<file path="src/rtl/imem_ctrl_pkg.sv">
`default_nettype none
// ============================================================================
// Module      : imem_ctrl_pkg
// Description : Shared types and constants for the instruction-memory
//               load/run sequencer: sequencer state encoding, core
//               read/write mode values and default widths.
// Revision    : 1.0 - initial release
// ============================================================================
package imem_ctrl_pkg;

    // Default geometry of the instruction memory and core interface
    localparam int ADDR_W_DEFAULT     = 8;
    localparam int DATA_W_DEFAULT     = 32;
    localparam int RST_CYCLES_DEFAULT = 2;

    // Width of the shared hold/run timer
    localparam int TIMER_W = 16;

    // Core RW control values
    localparam logic CORE_RW_LOAD = 1'b0;
    localparam logic CORE_RW_EXEC = 1'b1;

    // Sequencer states, explicitly encoded
    typedef enum logic [2:0] {
        ST_IDLE     = 3'd0,
        ST_LOAD     = 3'd1,
        ST_CORE_RST = 3'd2,
        ST_RUN      = 3'd3,
        ST_DONE     = 3'd4
    } state_e;

endpackage
`default_nettype wire

</file>
<file path="src/rtl/run_timer.sv">
`default_nettype none
// ============================================================================
// Module      : run_timer
// Description : Enable/clear up-counter with saturation at all-ones and a
//               terminal-count compare against a caller-supplied limit.
//               Shared by the sequencer for the core reset hold and for the
//               execute-cycle budget.
// Ports       : clk, rst      - clock, synchronous active-high reset
//               i_clr         - synchronous clear (wins over i_en)
//               i_en          - count enable
//               i_limit       - terminal-count compare value
//               o_count       - current count
//               o_hit         - o_count == i_limit
// Revision    : 1.0 - initial release
// ============================================================================
module run_timer
    import imem_ctrl_pkg::*;
#(
    parameter int WIDTH = TIMER_W
) (
    input  logic             clk,
    input  logic             rst,
    input  logic             i_clr,
    input  logic             i_en,
    input  logic [WIDTH-1:0] i_limit,
    output logic [WIDTH-1:0] o_count,
    output logic             o_hit
);

    localparam logic [WIDTH-1:0] c_count_max = '1;
    localparam logic [WIDTH-1:0] c_count_one = WIDTH'(1);

    logic [WIDTH-1:0] r_count;

    // Saturates rather than wrapping so an unbounded run never looks like a
    // fresh run to anyone watching the count.
    always_ff @(posedge clk) begin
        if (rst) begin
            r_count <= '0;
        end else if (i_clr) begin
            r_count <= '0;
        end else if (i_en && (r_count != c_count_max)) begin
            r_count <= r_count + c_count_one;
        end
    end

    assign o_count = r_count;
    assign o_hit   = (r_count == i_limit);

endmodule
`default_nettype wire

</file>
<file path="src/rtl/imem_load_ctrl.sv">
`default_nettype none
// ============================================================================
// Module      : imem_load_ctrl
// Description : Program-load and run sequencer for the single-cycle core.
//               Streams instruction words into consecutive instruction-memory
//               addresses while the core is held in reset in write mode,
//               then releases the core in execute mode for a programmable
//               number of cycles and freezes it when the budget is spent.
// Ports       : clk, rst                    - clock, sync active-high reset
//               load_start, run_len, abort  - sequencer control
//               in_valid/in_data/in_last    - instruction stream (in_ready)
//               imem_we/imem_addr/imem_wdata- instruction-memory write port
//               core_rst/core_en/core_rw    - core control
//               word_count, cycle_count     - progress counters
//               busy, done, err             - status
// Revision    : 1.0 - initial release
// ============================================================================
module imem_load_ctrl
    import imem_ctrl_pkg::*;
#(
    parameter int ADDR_W     = ADDR_W_DEFAULT,
    parameter int DATA_W     = DATA_W_DEFAULT,
    parameter int RST_CYCLES = RST_CYCLES_DEFAULT
) (
    input  logic                clk,
    input  logic                rst,
    input  logic                load_start,
    input  logic [TIMER_W-1:0]  run_len,
    input  logic                abort,
    input  logic                in_valid,
    input  logic [DATA_W-1:0]   in_data,
    input  logic                in_last,
    output logic                in_ready,
    output logic                imem_we,
    output logic [ADDR_W-1:0]   imem_addr,
    output logic [DATA_W-1:0]   imem_wdata,
    output logic                core_rst,
    output logic                core_en,
    output logic                core_rw,
    output logic [ADDR_W:0]     word_count,
    output logic [TIMER_W-1:0]  cycle_count,
    output logic                busy,
    output logic                done,
    output logic                err
);

    localparam logic [ADDR_W-1:0]  c_ptr_one   = ADDR_W'(1);
    localparam logic [ADDR_W:0]    c_wc_one    = (ADDR_W + 1)'(1);
    localparam logic [TIMER_W-1:0] c_tmr_one   = TIMER_W'(1);
    // The hold counter starts at 0 on entry, so the last hold cycle is N-1
    localparam logic [TIMER_W-1:0] c_hold_last = TIMER_W'(RST_CYCLES - 1);

    state_e              r_state;
    state_e              w_next;

    logic [ADDR_W-1:0]   r_wptr;
    logic [ADDR_W:0]     r_word_count;
    logic [TIMER_W-1:0]  r_run_len;
    logic                r_err;

    logic                w_in_load;
    logic                w_accept;
    logic                w_ptr_last;
    logic                w_start;
    logic                w_overflow;

    logic                w_tmr_clr;
    logic                w_tmr_en;
    logic [TIMER_W-1:0]  w_tmr_limit;
    logic [TIMER_W-1:0]  w_tmr_count;
    logic                w_tmr_hit;

    // ------------------------------------------------------------------
    // Handshake and datapath qualifiers
    // ------------------------------------------------------------------
    // in_ready depends on registered state only, so no in_valid -> in_ready
    // path exists.
    assign w_in_load  = (r_state == ST_LOAD);
    assign w_accept   = w_in_load & in_valid;
    assign w_ptr_last = &r_wptr;
    // A load may only begin from a quiescent state, and abort outranks it
    assign w_start    = load_start & ~abort &
                        ((r_state == ST_IDLE) | (r_state == ST_DONE));
    // Memory full without seeing the final word: the program cannot fit
    assign w_overflow = w_accept & w_ptr_last & ~in_last & ~abort;

    // ------------------------------------------------------------------
    // Shared timer: core-reset hold in CORE_RST, execute budget in RUN
    // ------------------------------------------------------------------
    run_timer #(
        .WIDTH   (TIMER_W)
    ) u_run_timer (
        .clk     (clk),
        .rst     (rst),
        .i_clr   (w_tmr_clr),
        .i_en    (w_tmr_en),
        .i_limit (w_tmr_limit),
        .o_count (w_tmr_count),
        .o_hit   (w_tmr_hit)
    );

    // ------------------------------------------------------------------
    // State register
    // ------------------------------------------------------------------
    always_ff @(posedge clk) begin
        if (rst) begin
            r_state <= ST_IDLE;
        end else begin
            r_state <= w_next;
        end
    end

    // ------------------------------------------------------------------
    // Next-state and state-decoded outputs
    // ------------------------------------------------------------------
    always_comb begin
        w_next      = r_state;
        w_tmr_clr   = 1'b0;
        w_tmr_en    = 1'b0;
        w_tmr_limit = r_run_len - c_tmr_one;
        in_ready    = 1'b0;
        core_rst    = 1'b1;
        core_en     = 1'b0;
        core_rw     = CORE_RW_LOAD;
        busy        = 1'b0;
        done        = 1'b0;
        cycle_count = '0;

        case (r_state)
            ST_IDLE: begin
                if (load_start) begin
                    w_next = ST_LOAD;
                end
            end

            ST_LOAD: begin
                in_ready = 1'b1;
                busy     = 1'b1;
                if (w_accept) begin
                    if (in_last) begin
                        w_next    = ST_CORE_RST;
                        w_tmr_clr = 1'b1;
                    end else if (w_ptr_last) begin
                        w_next = ST_DONE;
                    end
                end
            end

            ST_CORE_RST: begin
                core_rw     = CORE_RW_EXEC;
                busy        = 1'b1;
                w_tmr_en    = 1'b1;
                w_tmr_limit = c_hold_last;
                if (w_tmr_hit) begin
                    // Clearing here makes cycle_count read 0 on the first
                    // enabled cycle.
                    w_next    = ST_RUN;
                    w_tmr_clr = 1'b1;
                end
            end

            ST_RUN: begin
                core_rst    = 1'b0;
                core_en     = 1'b1;
                core_rw     = CORE_RW_EXEC;
                busy        = 1'b1;
                w_tmr_en    = 1'b1;
                cycle_count = w_tmr_count;
                // A zero budget never terminates; the timer just saturates.
                if ((r_run_len != '0) && w_tmr_hit) begin
                    w_next = ST_DONE;
                end
            end

            ST_DONE: begin
                core_rst    = 1'b0;
                core_rw     = CORE_RW_EXEC;
                done        = 1'b1;
                // Holds the final count (equal to the budget) for inspection
                cycle_count = w_tmr_count;
                if (load_start) begin
                    w_next = ST_LOAD;
                end
            end

            default: begin
                w_next = ST_IDLE;
            end
        endcase

        // Abort outranks every transition above
        if (abort) begin
            w_next    = ST_IDLE;
            w_tmr_clr = 1'b1;
        end
    end

    // ------------------------------------------------------------------
    // Instruction-memory write port: zero-latency pass-through of the beat
    // ------------------------------------------------------------------
    always_comb begin
        imem_we    = w_accept;
        imem_addr  = w_in_load ? r_wptr  : '0;
        imem_wdata = w_in_load ? in_data : '0;
    end

    // ------------------------------------------------------------------
    // Load bookkeeping: write pointer, word count, budget, error flag
    // ------------------------------------------------------------------
    always_ff @(posedge clk) begin
        if (rst) begin
            r_wptr       <= '0;
            r_word_count <= '0;
            r_run_len    <= '0;
            r_err        <= 1'b0;
        end else if (w_start) begin
            r_wptr       <= '0;
            r_word_count <= '0;
            r_run_len    <= run_len;
            r_err        <= 1'b0;
        end else if (w_accept) begin
            // The word is already in memory, so it is counted even if an
            // abort arrives in the same cycle.
            r_wptr       <= r_wptr + c_ptr_one;
            r_word_count <= r_word_count + c_wc_one;
            if (w_overflow) begin
                r_err <= 1'b1;
            end
        end
    end

    assign word_count = r_word_count;
    assign err        = r_err;

endmodule
`default_nettype wire

</file>
<file path="config.mk">
export PLATFORM = asap7
export DESIGN_NAME = imem_load_ctrl
export DESIGN_NICKNAME = d
export VERILOG_FILES = /design/src/rtl/imem_ctrl_pkg.sv /design/src/rtl/run_timer.sv /design/src/rtl/imem_load_ctrl.sv
export SDC_FILE = /design/constraint.sdc
export NUM_CORES = 1
export LEC_CHECK = 0
export BUFFER_PORTS_ARGS = -buffer_cell BUFx2_ASAP7_75t_R
export CAP_MARGIN = 20
export CORE_MARGIN = 1.2
export CORE_UTILIZATION = 53
export CORNER = WC
export DETAILED_ROUTE_END_ITERATION = 7
export PLACE_DENSITY = 0.83
export SLEW_MARGIN = 20
export SYNTH_ARGS = -nofsm -noshare
export SYNTH_HDL_FRONTEND = slang
export SYNTH_SLANG_ARGS = --single-unit
</file>
<file path="constraint.sdc">
# times in ps, capacitances in fF
create_clock -name clk -period 710 [get_ports clk]
set_input_delay 35.5 -clock clk [delete_from_list [all_inputs] [get_ports clk]]
set_output_delay 35.5 -clock clk [all_outputs]
set_load 10 [all_outputs]
</file>
Word-level counts from Yosys, hierarchy flattened:

Cells that the tools add are included.

* bitwise operators: 9
* reduce and logical (&&, ||, !) cells: 15
* multiplexer cells: 23
* add/sub/neg operators: 4
* equal/unequal tests: 11

Operators with widths (number)
* 2-to-1 mux 16 bit: 2
* 2-to-1 mux 32 bit: 1
* 2-to-1 mux 3 bit: 6
* adder 16 x 1 -> 16 bit, second input constant: 1
* equality test 16 bit: 1
* inequality test 16 bit, second input constant: 1
* nonzero test 16 bit: 1
* subtractor 16 x 1 -> 16 bit, second input constant: 1
* case mux 3 bit (4 select lines): 1
* OR reduction 2 bit: 6
* 2-to-1 mux 1 bit: 11
* adder 9 x 1 -> 9 bit, second input constant: 1
* adder 8 x 1 -> 8 bit, second input constant: 1
* 2-to-1 mux 8 bit: 1
* AND reduction 8 bit: 1
* bitwise AND 1 bit: 6
* equality test 3 x 2 -> 1 bit, second input constant: 2
* OR reduction 3 bit: 2
* AND reduction 5 bit: 1
* inequality test 2 x 1 -> 1 bit, second input constant: 2
* inequality test 2 bit, second input constant: 2
* equality test 3 x 1 -> 1 bit, second input constant: 1
* equality test 3 bit, second input constant: 1
* zero test 3 bit: 1
* other kinds (6): 8

* bits in registers: 53
* output and inout bits: 73
* logic and storage cells: 68
* input bits: 54

Logic depth before layout (Yosys ltp):

* depth in word-level cells: 7
* depth in mapped cells: 11
* mapped depth without buffers: 9

By module:

Synthesis repeated with hierarchy kept, for this count alone.

* cell total of the unflattened synthesis: 430
* area total of the unflattened synthesis: 53.246 sq um

By module, submodules not included
* imem_load_ctrl: sequential area each 10.789 sq um, area each 36.435 sq um, instances 1, cells each 306
* run_timer: sequential area each 4.666 sq um, area each 16.811 sq um, instances 1, cells each 124

Worst setup path before layout:

OpenSTA, ideal clock, no wires.

* kind: register -> register
* start point: reg r_state[2]
* end point: reg r_state[2]
* path buffers: 1
* data required time: 682.7 ps
* library setup time: 27.3 ps
* clock period less this slack: 623.1 ps
* cell stages (with the launch flop): 10
* setup slack: 86.9 ps
* arrival: 595.8 ps
* cell sequence: DFFHQNx1 > INVx3 > OR5x1 > OR5x1 > AO32x1 > OR2x2 > OR5x1 > OAI21x1 > AO32x1 > BUFx3

* cells in the longest elaborated chain, start to end: 6
* elaborated cells on any way between the ends: 17
* classes of those cells: eq/ne: 10; mux: 2; bitwise: 1; reduce/logical: 4

RTL lines
* start: declaration: RTL line imem_load_ctrl.sv:53 `state_e r_state;`
* start signal: assignment: RTL line imem_load_ctrl.sv:109 `r_state <= w_next;`
* equality test 3 x 2 -> 1 bit: RTL line imem_load_ctrl.sv:129 `case (r_state)`
* 2-to-1 mux 16 bit: RTL line imem_load_ctrl.sv:129
* equality test 16 bit: RTL line run_timer.sv:48 `assign o_hit = (r_count == i_limit);`
* logical AND 1 bit: RTL line imem_load_ctrl.sv:170 `if ((r_run_len != '0) && w_tmr_hit) begin`
* inequality test 2 bit (no source line)
* AND reduction 5 bit (no source line)

Parallel ways exist; a longest one is shown, timed or not.
A chain may end at the register's enable or synchronous reset.

Final worst setup path:

* start point: reg r_state[2]
* end point: reg r_word_count[8] (netlist: word_count[8])

* cells in the longest elaborated chain, start to end: 4
* elaborated cells on any way between the ends: 7
* classes of those cells: eq/ne: 2; bitwise: 3; reduce/logical: 2

RTL lines
* equality test 3 bit or zero test 3 bit (tied branches): RTL line imem_load_ctrl.sv:83 `((r_state == ST_IDLE) | (r_state == ST_DONE));`
* OR 1 bit: RTL line imem_load_ctrl.sv:83
* bitwise AND 1 bit: RTL line imem_load_ctrl.sv:82 `assign w_start = load_start & ~abort &`
* OR reduction 2 bit (no source line)
* end signal: assignment: RTL line imem_load_ctrl.sv:225 `r_word_count <= r_word_count + c_wc_one;`
* end: declaration: RTL line imem_load_ctrl.sv:57 `logic [ADDR_W:0] r_word_count;`

Parallel ways exist; a longest one is shown, timed or not.

==> summary.md <==
| Metric | Value |
|---|---|
| Status | `completed` |
| Worst EP arrival | `approximately 730 ps` |
| Fin Clk Skew | `11.5 ps` |
| Reg power frac | `44.7%` |
| P_int | `~0.11 mW` |
| PnR Total Power | `approximately 0.17 mW` |
| Drt first pass iters | `3` |
| Largest area contributor in the netlist | `DFFHQNx1` |
| Post-Route WL | `slightly above 1000 um` |
| Lkg Pwr | `around 850 nW` |
| Htree depth | `2` |
| WL per Instance | `1.71 um` |
| Diode count | `0` |
| Placed cell area | `just under 60 sq um` |
| CP Class | `reg2reg` |
| Post-synth ARST share | `0%` |
| Largest net degree at the start of global routing | `36` |
| PnR worst setup slack | `51.7 ps` |
| Skew-Pair Late Insertion Delay | `approximately 90 ps` |
| Synth top area cells | `DFFHQNx1 (31%), AND2x2 (9.1%), NAND2x1 (6.5%)` |
| Worst slew pin tran | `199 ps` |
| Max rail drop VDD | `roughly 0.0014 V` |
| DP HPWL | `around 830 um` |
| Clk sink count | `53` |
| CP max FO | `35` |
| Count of different cell masters after synthesis | `31` |
| Die width | `~12 um` |
| Hold Crit Class | `in2reg` |
| Setup TNS | `0 ps` |
| CP Capture Type | `flop` |
| Clock power frac | `about 20%` |
| Worst hold slack | `4.91 ps` |
| Die area | `between 100 and 150 sq um` |
| Core area | `about 90 sq um` |
| Max-slew headroom | `37.9%` |
| Critical path data required time | `782 ps` |
| Switch Pwr | `~0.057 mW` |
| Gr usage total | `between 8 and 9%` |
| Yosys reg bits | `53` |
| Final count of pins violating max slew | `0` |
| Post-route DRC | `0` |
| P&R area growth vs syn | `22.0%` |
| Sw Share | `around a third` |
| IO buf count | `126` |
| Top FF cell, synth | `DFFHQNx1` |
| Crit share post-route | `between 90% and 100%` |
| Final net count | `between 500 and 600` |
| Starting Density | `a little over half` |
| Inserted Clock Buffers | `5` |
| CTS clock-pin slew for the worst setup and hold paths | `just over 80 ps` |
| DRT iter0 DRCs | `roughly 120` |
| Vias | `around 4000` |
| Root Buffer | `BUFx2` |
| Worst slack, placed | `around 72 ps` |
| Minimum clock period | `658 ps` |
| Ports | `127` |
| Mean Syn Cell Area | `about 0.12 sq um` |
| Global-route wire length before repair | `around 1700 um` |
| Worst Setup Start Kind | `flop` |
| Synth warnings | `1` |
| FP Rows | `35` |
| Max Cap Viol | `0` |
| CTS tree | `built` |
| GPL Wtd Cong | `just under 0.6` |
| Mapped Cells | `approximately 410` |
| Detailed-route vias per instance | `approximately 6.5` |
| Fin. Hold Viols | `0` |
| Post-synth top area share | `~31%` |
| Register area share after synthesis | `31.0%` |
| Layout cell share with drive strength beyond 1 | `~55%` |
| RSZ-0062 raised after global routing | `no` |
| Final ANT Viol Nets | `0` |
| Global route total overflow | `0` |
| Syn_nets | `between 400 and 500` |
| CTS max path bufs | `2` |
| Die height | `~12 um` |
| Combinational power share | `35.7%` |
| Vias in the first global route | `~3800` |
| Pwr dens | `2790 nW/um^2` |
| Final Cell Area | `roughly 60 sq um` |
| Final setup viols | `0` |
| Synthesized area | `49.8 sq um` |
| Highest Clock Rate | `1520 MHz` |
[flip-flops by register name (all words and copies together), names as in the netlist]
signal / count
r_wptr: 8
err: 1
r_state: 3
u_run_timer.o_count: 16
r_run_len: 16
word_count: 9
[cell families after synthesis]
logic type / count (synthesis) / share of synthesized area [%]
AOI/OAI and AO/OA: 55 / 12.3
and+or+nand+nor: 213 / 39.0
DFF: 53 / 31.0
xor gates and xnor gates: 29 / 9.36
buffers and inverters: 64 / 8.31
[cell usage in the layout, fill, tap and decap left out, types with 12 or more instances in the layout]
cell      netlist  routed
OAI21x1        12      12
OA21x2         12      12
BUFx2          39     157
NAND2x1        37      37
OR2x2          12      12
OA211x2        20      20
DFFHQNx1       53      53
AND3x1         30      30
NOR2x1         33      33
XNOR2x2        19      19
OR3x1          20      20
INVx1          19      19
AND2x2         52      52
[through the flow]
stage / instances / util (%)
after floorplan: 414 / -
after global placement: 572 / 64.1
after detailed placement: 574 / 64.4
after CTS: 604 / 66.9
after global routing: 604 / 66.9
final: 604 / 66.9
[power by group through the flow]
stage / registers, mW / clock network (mW) / logic (mW)
after floorplan: 0.0779 / 0 / 0.0520
after global placement: 0.0785 / 0 / 0.0583
after detailed placement: 0.0785 / 0 / 0.0589
after CTS: 0.0758 / 0.0337 / 0.0606
after global routing: 0.0761 / 0.0350 / 0.0629
final: 0.0758 / 0.0331 / 0.0605
[Yosys cell counts, types with 2 or more instances]
cell type,number
OR3x1,20
OR4x1,6
AND3x1,30
NOR2x1,33
INVx1,19
XOR2x2,9
BUFx3,3
OA21x2,12
NAND2x1,37
XNOR2x2,19
OR5x1,6
NOR3x1,2
AO21x1,4
INVx3,2
AO32x1,2
AOI21x1,4
BUFx2,39
OA211x2,20
OAI21x1,12
OR2x2,12
AND2x2,52
DFFHQNx1,53
AND4x1,6
AND5x1,5
[cell type report]
type | count | area [sq um]
clock buffers | 6 | 0.481
multi-input cells | 297 | 30.3
inverters | 22 | 1.04
well taps | 70 | 2.04
flip-flops and latches | 53 | 15.5
fillers | 510 | 30.0
clock inverters | 2 | 0.219
repair buffers | 154 | 11.3
[critical path: stages (launching register included)]
cell      delay [ps]
DFFHQNx1         139
INVx3             31
OR3x1             59
INVx3             58
NAND2x1           54
OR5x1             97
OR3x1             66
OR3x1             56
XNOR2x2           46
AND2x2            28
[layer usage]
metal	part of all wire [%]	routed length (um)	vias up	global-route usage, %
M7	0	0	-	0
M6	0	0	0	0
M5	7.1	73	0	4.16
M4	6.7	69	85	2.23
M3	47	485	224	16.7
M2	39	407	1989	18.3
M1	-	-	1611	-
[final timing paths]
check	startpoint	to	slack, ps	cells after the start
min	run_len[8]	r_run_len[8]	5	3
max	r_state[2]	word_count[8]	52	9
min reg2reg	err	err	101	2
max reg2reg	r_state[2]	word_count[8]	52	9
[timing repair]
item                      CTS  global route
gates resized for setup     0             0
hold buffers               22             0
setup buffers               0             0
hold endpoints to repair   19             0
Note: power is estimated with default switching activity, not from simulation.
